`src/rtl/nearest_neighbor_zoom_out_2x.sv`:
```
// Streaming 2x decimator: keeps the top-left pixel of each 2x2 block, or the rounded
// block average when BLOCK_AVG_EN is defined.
module nearest_neighbor_zoom_out_2x #(
    parameter int IMG_W = 160,
    parameter int IMG_H = 120
) (
    input  logic        clk,
    input  logic        reset_n,
    input  logic        start,
    input  logic        in_valid,
    input  logic [7:0]  pixel_in,
    output logic        in_ready,
    output logic [7:0]  pixel_out,
    output logic        out_valid,
    output logic [15:0] out_count,
    output logic        busy,
    output logic        done
);
    localparam int CW = (IMG_W > 2) ? $clog2(IMG_W) : 1;
    localparam int RW = (IMG_H > 2) ? $clog2(IMG_H) : 1;
    localparam logic [CW-1:0] LAST_COL = CW'(IMG_W - 1);
    localparam logic [RW-1:0] LAST_ROW = RW'(IMG_H - 1);

    typedef enum logic [1:0] {IDLE, RUN, DONE} state_t;

    state_t          state_q;
    logic [CW-1:0]   col_q;
    logic [RW-1:0]   row_q;
    logic [7:0]      pixel_out_q;
    logic            out_valid_q;
    logic [15:0]     out_count_q;
    logic            done_q;

    logic            beat_w;
    logic            trig_w;
    logic [7:0]      pix_w;

    assign in_ready  = (state_q == RUN);
    assign busy      = (state_q != IDLE);
    assign beat_w    = in_valid & in_ready;
    assign pixel_out = pixel_out_q;
    assign out_valid = out_valid_q;
    assign out_count = out_count_q;
    assign done      = done_q;

`ifdef BLOCK_AVG_EN
    localparam int LBN = IMG_W / 2;
    localparam int LBW = (LBN > 1) ? $clog2(LBN) : 1;

    logic [7:0]     hold_q;
    logic [8:0]     linebuf [LBN];
    logic [LBW-1:0] lb_idx;
    logic [9:0]     sum_w;

    assign lb_idx = LBW'(col_q >> 1);
    assign sum_w  = {1'b0, linebuf[lb_idx]} + {2'b00, hold_q} + {2'b00, pixel_in};
    assign pix_w  = 8'((sum_w + 10'd2) >> 2);
    assign trig_w = beat_w & row_q[0] & col_q[0];

    // Left pixel of each horizontal pair, on both rows of the block.
    always_ff @(posedge clk or negedge reset_n) begin
        if (!reset_n) begin
            hold_q <= 8'd0;
        end else if (beat_w && !col_q[0]) begin
            hold_q <= pixel_in;
        end
    end

    // Top-row pair sums wait here until the matching bottom-row pair arrives.
    always_ff @(posedge clk) begin
        if (beat_w && !row_q[0] && col_q[0]) begin
            linebuf[lb_idx] <= {1'b0, hold_q} + {1'b0, pixel_in};
        end
    end
`else
    assign pix_w  = pixel_in;
    assign trig_w = beat_w & ~row_q[0] & ~col_q[0];
`endif

    always_ff @(posedge clk or negedge reset_n) begin
        if (!reset_n) begin
            state_q     <= IDLE;
            col_q       <= '0;
            row_q       <= '0;
            pixel_out_q <= 8'd0;
            out_valid_q <= 1'b0;
            out_count_q <= 16'd0;
            done_q      <= 1'b0;
        end else begin
            out_valid_q <= 1'b0;
            done_q      <= 1'b0;
            case (state_q)
                IDLE: begin
                    if (start) begin
                        state_q     <= RUN;
                        col_q       <= '0;
                        row_q       <= '0;
                        out_count_q <= 16'd0;
                    end
                end
                RUN: begin
                    if (in_valid) begin
                        if (col_q == LAST_COL) begin
                            col_q <= '0;
                            row_q <= row_q + 1'b1;
                            if (row_q == LAST_ROW) begin
                                state_q <= DONE;
                            end
                        end else begin
                            col_q <= col_q + 1'b1;
                        end
                        if (trig_w) begin
                            out_valid_q <= 1'b1;
                            pixel_out_q <= pix_w;
                            out_count_q <= out_count_q + 16'd1;
                        end
                    end
                end
                DONE: begin
                    done_q  <= 1'b1;
                    state_q <= IDLE;
                end
                default: state_q <= IDLE;
            endcase
        end
    end
endmodule

```
`config.mk`:
```
export PLATFORM = ihp-sg13g2
export DESIGN_NAME = nearest_neighbor_zoom_out_2x
export DESIGN_NICKNAME = d
export VERILOG_FILES = /design/src/rtl/nearest_neighbor_zoom_out_2x.sv
export SDC_FILE = /design/constraint.sdc
export NUM_CORES = 1
export LEC_CHECK = 0
export BUFFER_PORTS_ARGS = -buffer_cell sg13g2_buf_4
export CAP_MARGIN = 25
export CORE_MARGIN = 25
export CORE_UTILIZATION = 39
export DETAILED_ROUTE_END_ITERATION = 10
export PLACE_DENSITY_LB_ADDON = 0.15
export RECOVER_POWER = 25
export REMOVE_ABC_BUFFERS = 1
export SETUP_SLACK_MARGIN = 0.05
export SYNTH_ARGS = -nofsm -noshare
export SYNTH_HDL_FRONTEND = slang
export SYNTH_SLANG_ARGS = --single-unit
```
`constraint.sdc`:
```
create_clock -name clk -period 1.6 [get_ports clk]
set_input_delay 0.32 -clock clk [delete_from_list [all_inputs] [get_ports clk]]
set_output_delay 0.32 -clock clk [all_outputs]
set_load 0.01 [all_outputs]
```
`ihp-sg13g2_excerpts/config.mk`:
```
# From ihp-sg13g2/config.mk (excerpt)
# The design's config.mk overrides what is set with ?=.
export DONT_USE_CELLS += \
sg13g2_lgcp_1 \
sg13g2_sighold \
sg13g2_slgcp_1 \
sg13g2_dfrbp_2
export MIN_ROUTING_LAYER    ?= Metal2
export MAX_ROUTING_LAYER    ?= Metal5
```
`ihp-sg13g2_excerpts/tech.lef`:
```
# From ihp-sg13g2/lef/sg13g2_tech.lef (excerpt)
LAYER Metal2
  TYPE ROUTING ;
  DIRECTION VERTICAL ;
  PITCH 0.48 ;
  WIDTH 0.20 ;
END Metal2
LAYER Metal3
  TYPE ROUTING ;
  DIRECTION HORIZONTAL ;
  PITCH 0.42 ;
  WIDTH 0.20 ;
END Metal3
LAYER Metal4
  TYPE ROUTING ;
  DIRECTION VERTICAL ;
  PITCH 0.48 ;
  WIDTH 0.20 ;
END Metal4
LAYER Metal5
  TYPE ROUTING ;
  DIRECTION HORIZONTAL ;
  PITCH 0.42 ;
  WIDTH 0.20 ;
END Metal5
# From ihp-sg13g2/lef/sg13g2_stdcell.lef (excerpt)
SITE CoreSite
  CLASS CORE ;
  SIZE 0.48 BY 3.78 ;
END CoreSite
```
`ihp-sg13g2_excerpts/setRC.tcl`:
```
# From ihp-sg13g2/setRC.tcl (excerpt)
# kohm/um and pF/um, for estimates until the routed wires are extracted.
set_layer_rc -layer Metal2 -resistance 2.53519E-03 -capacitance 1.69121E-04
set_layer_rc -layer Metal3 -resistance 1.54329E-03 -capacitance 1.82832E-04
set_layer_rc -layer Metal4 -resistance 6.31424E-04 -capacitance 1.66454E-04
set_layer_rc -layer Metal5 -resistance 6.84051E-04 -capacitance 8.57431E-05
set_wire_rc -signal -resistance 2.07259E-03 -capacitance 1.73072E-04
set_wire_rc -clock -resistance 2.48603E-03 -capacitance 1.44812E-04
```
`ihp-sg13g2_excerpts/cells.lib`:
```
/* An excerpt, not the whole library; the values are those that the flow read. Cells: for some kinds
   of gate, the type with the most total area after synthesis of run 1. Some cells of the worst
   setup path after synthesis of run 1 are included. Delay tables are given for some arcs of that
   path, cut to the rows and columns near its slews and loads. Of an arc's conditions, only those
   that set its delay on the path are kept. The other tables are samples, cut to their first index
   points. Other cells, attributes and tables are omitted. */
/* ihp-sg13g2/lib/sg13g2_stdcell_typ_1p20V_25C.lib */
library (sg13g2_stdcell_typ_1p20V_25C) {
  delay_model : table_lookup;
  capacitive_load_unit (1,pf);
  leakage_power_unit : "1pW";
  time_unit : "1ns";
  voltage_unit : "1V";
  nom_temperature : 25;
  nom_voltage : 1.2;
  operating_conditions (sg13g2_stdcell_typ_1p20V_25C) {
    process : 1;
    temperature : 25;
    voltage : 1.2;
  }
  lu_table_template (TIMING_DELAY_7x7ds1) {
    variable_1 : input_net_transition;
    variable_2 : total_output_net_capacitance;
  }
  power_lut_template (passive_POWER_7x1ds1) {
    variable_1 : input_transition_time;
  }
  cell (sg13g2_buf_2) {
    area : 9.072;
    pin (X) {
      direction : "output";
      function : "A";
      timing () {
        related_pin : "A";
        timing_sense : positive_unate;
        timing_type : combinational;
        cell_fall (TIMING_DELAY_7x7ds1) {
          index_1 ("0.0186, 0.0966");
          index_2 ("0.001, 0.0468, 0.078");
          values ( \
            "0.0610477, 0.122568, 0.157706", \
            "0.0973287, 0.160149, 0.195372" \
          );
        }
      }
    }
    pin (A) {
      direction : "input";
      capacitance : 0.00261926;
    }
  }
  cell (sg13g2_dfrbpq_1) {
    area : 48.9888;
    cell_leakage_power : 510.516;
    pin (Q) {
      direction : "output";
      function : "IQ";
      timing () {
        related_pin : "CLK";
        timing_sense : non_unate;
        timing_type : rising_edge;
        cell_rise (TIMING_DELAY_7x7ds1) {
          index_1 ("0.0186, 0.0966");
          index_2 ("0.001, 0.0234, 0.039");
          values ( \
            "0.156312, 0.221556, 0.264872", \
            "0.193883, 0.259702, 0.303134" \
          );
        }
      }
    }
    pin (CLK) {
      direction : "input";
      capacitance : 0.00276968;
      internal_power () {
        rise_power (passive_POWER_7x1ds1) {
          index_1 ("0.0186, 0.0966");
          values ( \
            "0.0110468, 0.0106605" \
          );
        }
      }
    }
    pin (D) {
      direction : "input";
      capacitance : 0.00141962;
    }
    pin (RESET_B) {
      direction : "input";
      capacitance : 0.00508666;
    }
    ff (IQ,IQN) {
      clear : "RESET_B'";
      clocked_on : "CLK";
      next_state : "D";
    }
  }
  cell (sg13g2_inv_1) {
    area : 5.4432;
    cell_leakage_power : 63.0032;
    pin (Y) {
      direction : "output";
      function : "!(A)";
    }
    pin (A) {
      direction : "input";
      capacitance : 0.00286745;
    }
  }
  cell (sg13g2_mux2_1) {
    area : 18.144;
    cell_leakage_power : 246.339;
    pin (X) {
      direction : "output";
      function : "(!S*A0)+(S*A1)";
      timing () {
        related_pin : "S";
        timing_sense : negative_unate;
        timing_type : combinational;
        when : "(A0 * !A1)";
        cell_rise (TIMING_DELAY_7x7ds1) {
          index_1 ("0.0966, 0.174");
          index_2 ("0.001, 0.0234");
          values ( \
            "0.148863, 0.218209", \
            "0.169573, 0.238893" \
          );
        }
      }
    }
    pin (A0) {
      direction : "input";
      capacitance : 0.00278055;
    }
    pin (A1) {
      direction : "input";
      capacitance : 0.00288461;
    }
    pin (S) {
      direction : "input";
      capacitance : 0.00505031;
    }
  }
  cell (sg13g2_nand4_1) {
    area : 10.8864;
    cell_leakage_power : 91.5718;
    pin (Y) {
      direction : "output";
      function : "!(A*B*C*D)";
      timing () {
        related_pin : "D";
        timing_sense : negative_unate;
        timing_type : combinational;
        cell_fall (TIMING_DELAY_7x7ds1) {
          index_1 ("0.174, 0.3294");
          index_2 ("0.001, 0.0234");
          values ( \
            "0.1265, 0.313436", \
            "0.15249, 0.354015" \
          );
        }
      }
    }
    pin (A) {
      direction : "input";
      capacitance : 0.00287103;
    }
    pin (B) {
      direction : "input";
      capacitance : 0.00301034;
    }
    pin (C) {
      direction : "input";
      capacitance : 0.00302907;
    }
    pin (D) {
      direction : "input";
      capacitance : 0.00299934;
    }
  }
  cell (sg13g2_nor4_1) {
    area : 10.8864;
    pin (Y) {
      direction : "output";
      function : "!(A+B+C+D)";
      timing () {
        related_pin : "A";
        timing_sense : negative_unate;
        timing_type : combinational;
        cell_rise (TIMING_DELAY_7x7ds1) {
          index_1 ("0.0186, 0.0966");
          index_2 ("0.001, 0.0234");
          values ( \
            "0.11587, 0.382602", \
            "0.141161, 0.408673" \
          );
        }
      }
    }
    pin (A) {
      direction : "input";
      capacitance : 0.00298675;
    }
    pin (B) {
      direction : "input";
      capacitance : 0.003003;
    }
    pin (C) {
      direction : "input";
      capacitance : 0.00297233;
    }
    pin (D) {
      direction : "input";
      capacitance : 0.00283259;
    }
  }
}
```
Use of the excerpt's cells after synthesis of run 1
instances and area
  cell                           count  area of all instances (um^2)
  dfrbpq_1                       43     2106.5
  mux2_1                         20     362.9
  nand4_1                        16     174.2
  inv_1                          24     130.6
  nor4_1                         5      54.4
  buf_2                          3      27.2
  types not in the excerpt (28)  128    1306.3
  all cells                      239    4162.1

Slew, load and delay along the worst setup path after synthesis of run 1
No wires, ideal clock.

launch
  path kind = reg2reg
  launch clock arrival = 0.0000 ns

arcs
  cell      pins      edge in and out  input transition (ns)  output load (pF)  arc delay (ns)
  dfrbpq_1  CLK -> Q  rise -> rise     0.0000                 0.0316            0.2352
  nand4_1   C -> Y    rise -> fall     0.1359                 0.0026            0.1270
  buf_2     A -> X    fall -> fall     0.0800                 0.0210            0.1170
  nor4_1    A -> Y    fall -> rise     0.0462                 0.0092            0.2220
  nand4_1   D -> Y    rise -> fall     0.2193                 0.0050            0.1683
  mux2_1    S -> X    fall -> rise     0.1040                 0.0014            0.1521

end of the path
  arrival time = 1.0215 ns
  data required time = 1.4823 ns
  slack = 0.4608 ns

==> Implementation_results.wiki, run 1 <==
{| class="wikitable"
! Metric !! Value
|-
| Post-synthesis sequential element count || 43
|-
| Unrepaired setup endpoints after global routing || false
|-
| Fin Hold WS || 0.277 ns
|-
| TritonCTS sink count || 43
|-
| Mapped Cells || around 240
|-
| Synthesized area divided by synthesized cell count || 17.4 sq um
|-
| Number of maximum-capacitance violations || 0
|-
| Final Hold Fails || 0
|-
| Clock latency reported for the late side of the worst-skew pair || 0.23 ns
|-
| Avg WL per Cell || 26.8 um
|-
| CP Class || reg -> reg
|-
| Share of the synthesized area in the top cell type || 0.506
|-
| Total Power Consumption || about 2.8 mW
|-
| Static leakage power || around 350 nW
|-
| Data required time at the worst endpoint || 1.72 ns
|-
| Via count of the first global-routing pass || 1939
|-
| P&R area growth vs syn || 17.3%
|-
| Most common cell after layout, fill and taps aside || buf_4
|-
| Status || finished clean
|-
| Number of I/O port buffers || 39
|-
| Slew at the pin closest to its max-slew limit || 0.382 ns
|-
| Die X || roughly 150 um
|-
| Yosys warnings || 1
|-
| Antenna violations before repair || 0
|-
| Max VDD drop || 0.00517 V
|-
| Setup Skew || 0.00492 ns
|-
| CP max FO || 6
|-
| Largest net degree at the start of global routing || 9
|-
| Total clock buffers created by CTS || 9
|-
| Number of I/O pins || 40
|-
| Well-tap cell count || 0
|-
| Tmin final || 1.31 ns
|-
| Type of the worst min-delay path || in -> reg
|-
| Number of instances resized during post-cts repair || 0
|-
| Count of routing violations after the opening detailed-route iteration || 66
|-
| Core footprint || 10100 sq um
|-
| Die area || roughly 24000 sq um
|-
| Fin crit share || 0.821
|-
| Leading area contributor after synthesis || dfrbpq_1
|-
| Max-slew violation count || 0
|-
| Library cell used as clock root buffer || buf_4
|-
| Worst path arrival time || 1.43 ns
|-
| Final HPWL from detailed placement || 6.23 mm
|-
| Num rows || 26
|-
| Average via count per standard cell || 6.26
|-
| Initial Utilization || 0.412
|-
| Total power divided by cell area || 574 nW/um^2
|-
| Worst slew margin || 0.848
|-
| Accumulated negative setup slack || 0 ns
|-
| Wire length of the first global-routing pass || 12.6 mm
|-
| Final RePlAce weighted congestion || 0.511
|-
| Number of buffers added for setup after CTS || 0
|-
| Cell area after synthesis || ~4200 sq um
|-
| Category of the worst setup path launch point || flip-flop
|-
| Max frequency || 761 MHz
|-
| Share of final-layout standard cells stronger than drive strength 1 || 0.183
|-
| Sequential cell area fraction in the yosys report || 0.506
|-
| Iteration count of the initial detailed-routing pass || 4
|-
| Library cells used by synthesis || 34
|-
| Max Buffers Root-to-Sink || 2
|-
| R2R setup slack || 0.29 ns
|-
| Worst Setup End Kind || flip-flop
|-
| Die Height || roughly 150 um
|-
| Most area-consuming cells after synthesis || dfrbpq_1, mux2_1, nand4_1, nand3_1, inv_1
|-
| Final setup violation count || 0
|-
| GR Util All Layers || 0.0478
|-
| Total inserted antenna cells || 0
|-
| Total vias in the final route || 1878
|-
| Drt total wl || roughly 8 mm
|-
| Layout Nets || about 310
|-
| Commonest cells after routing, fill and taps aside || buf_4, dfrbpq_1, inv_1, mux2_1, buf_1
|-
| Number of max-fanout violations in the final report || 0
|-
| Remaining global-route overflow || 0
|-
| Clock tree from TritonCTS || built
|-
| Register clock-pin slew on the reported worst setup and hold paths || 0.04 ns
|-
| Cts hold-fix bufs || 0
|-
| Number of nets with antenna violations after detailed routing || 0
|-
| Number of H-tree levels || 3
|-
| Number of design rule violations left after detail routing || 0
|}
==> metal layers <==
metal	wire, um	vias to the layer above	track usage
Metal5	0	-	0
Metal4	105	0	0
Metal3	3600	20	0.0769
Metal2	4330	859	0.119
Metal1	-	999	-
==> registers in the layout (all words and copies together) (netlist names) <==
register	cells
out_count	16
col_q	8
done	1
out_valid	1
row_q	7
state_q	2
pixel_out	8
==> path summary, 6_finish.rpt <==
path | cells after the start | from | end
setup / recovery | 4 | state_q[0] | row_q[4]
hold / removal | 2 | pixel_in[6] | pixel_out[6]
setup reg to reg | 4 | state_q[0] | row_q[4]
hold reg to reg | 1 | pixel_out[0] | pixel_out[0]
max in group asynchronous | 3 | reset_n | col_q[1]
min in group asynchronous | 2 | reset_n | out_count[8]
==> synthesized netlist by cell type <==
cell / count
a21o_1: 2
a21oi_1: 9
a221oi_1: 7
a22oi_1: 3
and2_1: 8
and3_1: 4
and4_1: 2
buf_1: 6
buf_2: 3
buf_4: 1
buf_8: 3
dfrbpq_1: 43
inv_1: 24
inv_2: 1
mux2_1: 20
nand2_1: 9
nand2b_1: 7
nand3_1: 15
nand3b_1: 4
nand4_1: 16
nor2_1: 16
nor2_2: 1
nor2b_1: 1
nor2b_2: 1
nor3_1: 6
nor4_1: 5
nor4_2: 1
o21ai_1: 12
or3_1: 3
or3_2: 1
or4_1: 1
or4_2: 1
xnor2_1: 2
xor2_1: 1
==> final cells by class <==
cell class	count	area [sq um]
Fill cell	596	5210
Sequential cell	43	2110
Multi-Input combinational cell	158	1760
Timing Repair Buffer	60	720
Inverter	25	138
Clock buffer	9	131
Clock inverter	5	27.2
==> power by group <==
group	internal (mW)	total [mW]	switching, mW
clock	0.216	0.465	0.249
sequential	1.71	1.85	0.143
combinational	0.275	0.489	0.214
==> cell families (layout without fill, tap and decap cells) <==
group / Yosys count / in the layout / share of synthesized area
AO/OA/AOI/OAI: 33 / 33 / 0.0841
XOR/XNOR: 3 / 3 / 0.0105
buffers and inverters: 38 / 99 / 0.0706
flip-flops: 43 / 43 / 0.506
multiplexers: 20 / 20 / 0.0872
AND/OR/NAND/NOR: 102 / 102 / 0.242
==> stage by stage <==
stage / instances / util / cell area [sq um] / setup slack [ns]
4_1_cts: 300 / 0.485 / 4900 / 0.282
3_3_place_gp: 286 / 0.470 / 4740 / 0.238
3_5_place_dp: 286 / 0.470 / 4740 / 0.243
6_report: 300 / 0.484 / 4880 / 0.286
2_1_floorplan: 226 / - / 4010 / 0.102
5_1_grt: 300 / 0.484 / 4880 / 0.124
==> critical path, cell delays in order, from the launching register on <==
cell and delay (ns):
dfrbpq_1 0.24, nor2b_2 0.17, nand4_1 0.37, nor3_1 0.22, mux2_1 0.20
(Power assumes the default switching activity.)
==> run 2, diff against run 1 <==
==> constraint.sdc (replaced) <==
create_clock -name clk -period 1.1 [get_ports clk]
set_input_delay 0.22 -clock clk [delete_from_list [all_inputs] [get_ports clk]]
set_output_delay 0.22 -clock clk [all_outputs]
set_load 0.01 [all_outputs]
==> run 2 against run 1 <==
Clock skew is 0.0021 ns lower; cell area grew 8.9%; sequential power up 42%; critical path depth increased by 2; first-iteration DRC count is 140% higher; routed wire length is 3.6% higher; sequential cell count stayed put; global-route usage is 0.059 points higher; maximum frequency is 24% higher; critical path type unchanged.
==> Implementation_results.wiki, run 2 (synthesis results as in run 1) <==
{| class="wikitable"
! Metric !! Value
|-
| Number of maximum-capacitance violations || 0 (unchanged)
|-
| CP Class || reg -> reg
|-
| Origin of the worst min-delay path || pixel_in[4]
|-
| Die area || 23500 sq um (unchanged)
|-
| P&R area growth vs syn || 27.8%
|-
| Antenna violations before repair || 0 (unchanged)
|-
| Fin Hold WS || 0.181 ns (-0.0966 ns)
|-
| Wire length on Metal2 || 4.59 mm (+6.0%)
|-
| Type of the worst min-delay path || in -> reg
|-
| Final-layout fill cell count || 578 (-3.0%)
|-
| Final setup violation count || 0 (unchanged)
|-
| Iteration count of the initial detailed-routing pass || 4 (unchanged)
|-
| Die X || 153 um (unchanged)
|-
| Die Height || 153 um (unchanged)
|-
| Number of I/O pins || 40 (unchanged)
|-
| Source of the worst register-to-register timing path || state_q[0]
|-
| R2R setup slack || 0.04 ns (-0.24 ns)
|-
| Number of design rule violations left after detail routing || 0 (unchanged)
|-
| Via count of the first global-routing pass || 2080 (+7.3%)
|-
| Category of the worst setup path launch point || flip-flop
|-
| Number of nets with antenna violations after detailed routing || 0 (unchanged)
|-
| Initial Utilization || 0.412 (unchanged)
|-
| Total Power Consumption || 4.18 mW (+49%)
|-
| CP max FO || 5 (-1)
|-
| Flip-flop count of the largest register, all copies and words added || 16 (unchanged)
|-
| Data required time at the worst endpoint || 1.21 ns (-0.51 ns)
|-
| Register clock-pin slew on the reported worst setup and hold paths || 0.05 ns (about the same)
|-
| Clock latency reported for the late side of the worst-skew pair || 0.23 ns (about the same)
|-
| Setup Skew || 0.00284 ns (-0.00208 ns)
|-
| Max Buffers Root-to-Sink || 2 (unchanged)
|-
| Largest net degree at the start of global routing || 9 (unchanged)
|-
| Number of max-fanout violations in the final report || 0 (unchanged)
|-
| Worst Setup End Kind || flip-flop
|-
| Number of H-tree levels || 3 (unchanged)
|-
| Status || finished clean
|-
| Final Hold Fails || 0 (unchanged)
|-
| Fin crit share || 0.960 (+0.139)
|-
| Share of final-layout standard cells stronger than drive strength 1 || 0.259 (+0.0756)
|-
| Reg-to-reg critical path endpoint || out_count[15]
|-
| Max-slew violation count || 0 (unchanged)
|-
| Num rows || 26 (unchanged)
|-
| Tmin final || 1.06 ns (-0.258 ns)
|-
| Number of cells traversed by the worst hold path || 2 (unchanged)
|-
| Well-tap cell count || 0 (unchanged)
|-
| Final HPWL from detailed placement || 6.28 mm (+0.89%)
|-
| Max frequency || 947 MHz (+24%)
|-
| Drt total wl || 8.33 mm (+3.6%)
|-
| Avg WL per Cell || 24.8 um (-7.5%)
|-
| R2R depth || 6 (+2)
|-
| GR Util All Layers || 0.0484 (+0.000588)
|-
| Commonest cells after routing, fill and taps aside || buf_4, dfrbpq_1, buf_1, inv_1, mux2_1
|-
| Total clock buffers created by CTS || 9 (unchanged)
|-
| Layout Nets || 345 (+12%)
|-
| Remaining global-route overflow || 0 (unchanged)
|-
| Unrepaired setup endpoints after global routing || true
|-
| Final RePlAce weighted congestion || 0.510 (about the same)
|-
| Core footprint || 10100 sq um (unchanged)
|-
| Most common cell after layout, fill and taps aside || buf_4
|-
| Count of routing violations after the opening detailed-route iteration || 157 (+140%)
|-
| Slew at the pin closest to its max-slew limit || 0.230 ns (-0.152 ns)
|-
| Metal4 wire length || 47 um (-55%)
|-
| Static leakage power || 328 nW (-6.2%)
|-
| Clock tree from TritonCTS || built
|-
| Detailed-routed wire length on Metal3 || 3.69 mm (+2.5%)
|-
| Average via count per standard cell || 5.96 (-4.9%)
|-
| Total vias in the final route || 2001 (+6.5%)
|-
| Wire length of the first global-routing pass || 13.0 mm (+3.1%)
|-
| WHS Endpoint || pixel_out[4]
|-
| TritonCTS sink count || 43 (unchanged)
|-
| Worst path arrival time || 1.17 ns (-0.26 ns)
|-
| Max VDD drop || 0.00579 V (+12%)
|-
| Worst slew margin || 0.908 (+0.0608)
|-
| Number of I/O port buffers || 39 (unchanged)
|-
| Total inserted antenna cells || 0 (unchanged)
|-
| Library cell used as clock root buffer || buf_4
|-
| Total power divided by cell area || 786 nW/um^2 (+37%)
|}
## run 2: cell count changes in the layout (fill, tap and decap cells not counted), sizes merged
cell	previous run	this run
buf	69	105
## run 2: routing by layer
| metal | global-route usage | up-vias | share of wire |
|---|---|---|---|
| Metal5 | 0 | - | 0 |
| Metal3 | 0.0769 | 16 | 0.44 |
| Metal2 | 0.122 | 916 | 0.55 |
| Metal1 | - | 1069 | - |
| Metal4 | 0 | 0 | 0.0056 |
## run 2: where the power goes
group | internal [mW] | total (mW) | switching, mW
clock | 0.314 | 0.674 | 0.360
sequential | 2.48 | 2.62 | 0.138
combinational | 0.473 | 0.886 | 0.413
## run 2: layout make-up
| class | count | area, sq um | share of cell area |
|---|---|---|---|
| Clock buffer | 9 | 131 | 0.0246 |
| Clock inverter | 5 | 27.2 | 0.00512 |
| Inverter | 25 | 138 | 0.0259 |
| Multi-Input combinational cell | 158 | 1830 | 0.345 |
| Sequential cell | 43 | 2110 | 0.397 |
| Timing Repair Buffer | 96 | 1080 | 0.203 |
## run 2: per-stage QoR
stage	std cells	utilization	area [sq um]	worst slack (ns)	TNS (ns)
after floorplan	226	-	4010	-0.398	-8.28
after global placement	314	0.496	5000	-0.00406	-0.00708
after detailed placement	314	0.496	5000	-0.0135	-0.0395
after CTS	330	0.515	5200	0.0421	0
after global routing	336	0.527	5320	-0.0156	-0.0498
final	336	0.527	5320	0.0437	0
## run 2: critical path, cell delays in order (launching register included)
cell      delay (ns)
dfrbpq_2        0.21
nor2b_2         0.12
nand3b_1        0.16
inv_2           0.07
buf_2           0.11
nand4_1         0.13
mux2_1          0.16
## run 2: worst max-delay path by stage
stage	end	from	cells past startpoint	slack, ns
after detailed placement	out_count[8]	in_valid	8	-0.01
after global placement	row_q[0]	in_valid	7	-0.004
after CTS	in_ready	state_q[0]	3	0.04
after floorplan	out_count[14]	state_q[0]	5	-0.40
final	out_count[15]	state_q[0]	6	0.04
after global routing	row_q[6]	state_q[0]	6	-0.02
## run 2: timing repair
action | 4_1_cts | 5_1_grt
gates resized for setup | 5 | 16
endpoints found under the setup margin | 15 | 31
setup buffers | 2 | 7
pin swaps | 3 | 10
hold buffers | 0 | 0
==> run 3, diff against run 2 <==
--- a/config.mk
+++ b/config.mk
@@ -7,6 +7,7 @@
 export LEC_CHECK = 0
 export BUFFER_PORTS_ARGS = -buffer_cell sg13g2_buf_4
 export CAP_MARGIN = 25
+export CORE_ASPECT_RATIO = 0.7
 export CORE_MARGIN = 25
 export CORE_UTILIZATION = 39
 export DETAILED_ROUTE_END_ITERATION = 10
==> run 3 against run 2 <==
Core utilization is 0.96 points higher; global-route usage grew 0.19 points; count of clock-buffer cells in the layout did not move; register-to-register slack got worse by 0.02 ns; non-clock buffer count increased by 13; critical path type unchanged; critical endpoint is now row_q[2]; highest routed layer is now Metal5.
==> Implementation_results.wiki, run 3 (synthesis results as in run 1) <==
{| class="wikitable"
! Metric !! Value
|-
| Status || finished clean
|-
| Cts hold-fix bufs || 0 (unchanged)
|-
| CP Class || reg -> reg
|-
| Avg WL per Cell || 24.5 um (-1.3%)
|-
| Num rows || 22 (-15%)
|-
| Wire length of the first global-routing pass || 13.5 mm (+3.8%)
|-
| Commonest cells after routing, fill and taps aside || buf_4, buf_1, dfrbpq_1, inv_1, mux2_1
|-
| Tmin final || 1.08 ns (+0.0223 ns)
|-
| Number of cells in the design after placement || 316 (+0.64%)
|-
| Largest net degree at the start of global routing || 9 (unchanged)
|-
| Total power divided by cell area || 765 nW/um^2 (-2.6%)
|-
| Data required time at the worst endpoint || 1.22 ns (about the same)
|-
| Reg-to-reg critical path endpoint || row_q[2]
|-
| Setup Skew || 0.00579 ns (+0.00295 ns)
|-
| Final setup violation count || 0 (unchanged)
|-
| Max VDD drop || 0.00928 V (+60%)
|-
| Number of cells traversed by the worst hold path || 2 (unchanged)
|-
| Remaining global-route overflow || 0 (unchanged)
|-
| Most common cell after layout, fill and taps aside || buf_4
|-
| Number of design rule violations left after detail routing || 0 (unchanged)
|-
| Max frequency || 927 MHz (-2.1%)
|-
| Initial Utilization || 0.407 (-0.00498)
|-
| Worst Setup End Kind || flip-flop
|-
| Drt total wl || 8.54 mm (+2.5%)
|-
| Final RePlAce weighted congestion || 0.470 (-7.9%)
|-
| Max-slew violation count || 0 (unchanged)
|-
| Instance area at placement || 5030 sq um (+0.58%)
|-
| Worst Setup Slack, final || 0.0214 ns (-0.0223 ns)
|-
| Well-tap cell count || 0 (unchanged)
|-
| Type of the worst min-delay path || in -> reg
|-
| Core footprint || 10200 sq um (+1.2%)
|-
| Iteration count of the initial detailed-routing pass || 4 (unchanged)
|-
| R2R setup slack || 0.02 ns (-0.02 ns)
|-
| Source of the worst register-to-register timing path || state_q[0]
|-
| Clock latency reported for the late side of the worst-skew pair || 0.23 ns (about the same)
|-
| Register clock-pin slew on the reported worst setup and hold paths || 0.05 ns (about the same)
|-
| Die area || 23700 sq um (+0.71%)
|-
| Non-Filler Instances || 349 (+3.9%)
|-
| Worst setup slack after placement || -0.0151 ns (-0.00156 ns)
|-
| Worst slew margin || 0.906 (-0.00261)
|-
| Final HPWL from detailed placement || 6.29 mm (+0.10%)
|-
| GR Util All Layers || 0.0503 (+0.00194)
|-
| Final Hold Fails || 0 (unchanged)
|-
| Post-route cell area || 5480 sq um (+3.1%)
|-
| Number of nets with antenna violations after detailed routing || 0 (unchanged)
|-
| TritonCTS sink count || 43 (unchanged)
|-
| Total vias in the final route || 2072 (+3.5%)
|-
| Number of I/O pins || 40 (unchanged)
|-
| Layout Nets || 358 (+3.8%)
|-
| Total clock buffers created by CTS || 9 (unchanged)
|-
| Die X || 173 um (+13%)
|-
| Number of maximum-capacitance violations || 0 (unchanged)
|-
| Worst path arrival time || 1.20 ns (+0.03 ns)
|-
| Average via count per standard cell || 5.94 (-0.31%)
|-
| R2R depth || 7 (+1)
|-
| Max Buffers Root-to-Sink || 2 (unchanged)
|-
| Static leakage power || 330 nW (+0.47%)
|-
| Total inserted antenna cells || 0 (unchanged)
|-
| Slew at the pin closest to its max-slew limit || 0.236 ns (+0.00654 ns)
|-
| Flip-flop count of the largest register, all copies and words added || 16 (unchanged)
|-
| Count of routing violations after the opening detailed-route iteration || 109 (-31%)
|-
| Die Height || 136 um (-11%)
|-
| Unrepaired setup endpoints after global routing || true
|-
| Antenna violations before repair || 0 (unchanged)
|-
| Via count of the first global-routing pass || 2103 (+1.1%)
|-
| Fin crit share || 0.981 (+0.0203)
|-
| Origin of the worst min-delay path || pixel_in[1]
|-
| CP max FO || 6 (+1)
|-
| Clock tree from TritonCTS || built
|-
| Category of the worst setup path launch point || flip-flop
|-
| WHS Endpoint || pixel_out[1]
|-
| P&R area growth vs syn || 31.7%
|-
| Share of final-layout standard cells stronger than drive strength 1 || 0.255 (-0.00391)
|-
| Library cell used as clock root buffer || buf_4
|-
| Number of H-tree levels || 3 (unchanged)
|-
| Number of max-fanout violations in the final report || 0 (unchanged)
|-
| Number of I/O port buffers || 39 (unchanged)
|}
## run 3: cell count changes in the layout (fill, tap and decap cells not counted), moves of 3 or more
cell | before | now
buf_1 | 35 | 49
buf_4 | 51 | 55
buf_2 | 16 | 8
buf_8 | 3 | 6
## run 3: repair_timing
action	in CTS	in global routing
endpoints found under the setup margin	9	34
resized for setup	10	17
pin swaps	6	13
setup buffers	4	16
## run 3: area by class of cell
| type | count | area [sq um] |
|---|---|---|
| clock buffers | 9 | 131 |
| clock inverters | 5 | 27.2 |
| fillers | 567 | 4740 |
| inverters | 25 | 140 |
| multi-input cells | 158 | 1840 |
| flip-flops and latches | 43 | 2110 |
| repair buffers | 109 | 1240 |
## run 3: power by group
part	internal, mW	switching, mW
combinational	0.472	0.418
sequential	2.49	0.144
clock	0.314	0.361
total	3.27	0.923
## run 3: critical path, stage by stage, from the launching register on
cell and delay [ns]:
dfrbpq_2 0.20, nor2b_2 0.14, buf_2 0.11, buf_8 0.08, buf_1 0.07, nand4_1 0.12
or3_2 0.20, nand3b_1 0.05
## run 3: through the flow
stage	power [mW]	TNS, ns	hold WS, ns	utilization
finish	4.20	0	0.173	0.537
global route	4.42	-0.181	0.141	0.537
CTS	4.20	0	0.159	0.518
detailed placement	3.52	-0.0224	0.313	0.492
global placement	3.51	0	0.312	0.492
floorplan	3.03	-8.28	0.298	-
## run 3: worst max-delay path by stage
stage                       from  slack, ns       endpoint
floorplan             state_q[0]      -0.40  out_count[14]
detailed placement  out_count[0]      -0.02  out_count[14]
finish                state_q[0]       0.02       row_q[2]
global route          state_q[0]      -0.03       row_q[2]
CTS                   state_q[0]       0.04           busy
global placement    out_count[1]      0.003  out_count[15]
## run 3: metal layers
layer   share of wire  global-route usage  routed length (um)
Metal4          0.014                   0                 117
Metal2           0.52               0.121                4400
Metal5        0.00012                   0                   1
Metal3           0.47              0.0851                4020
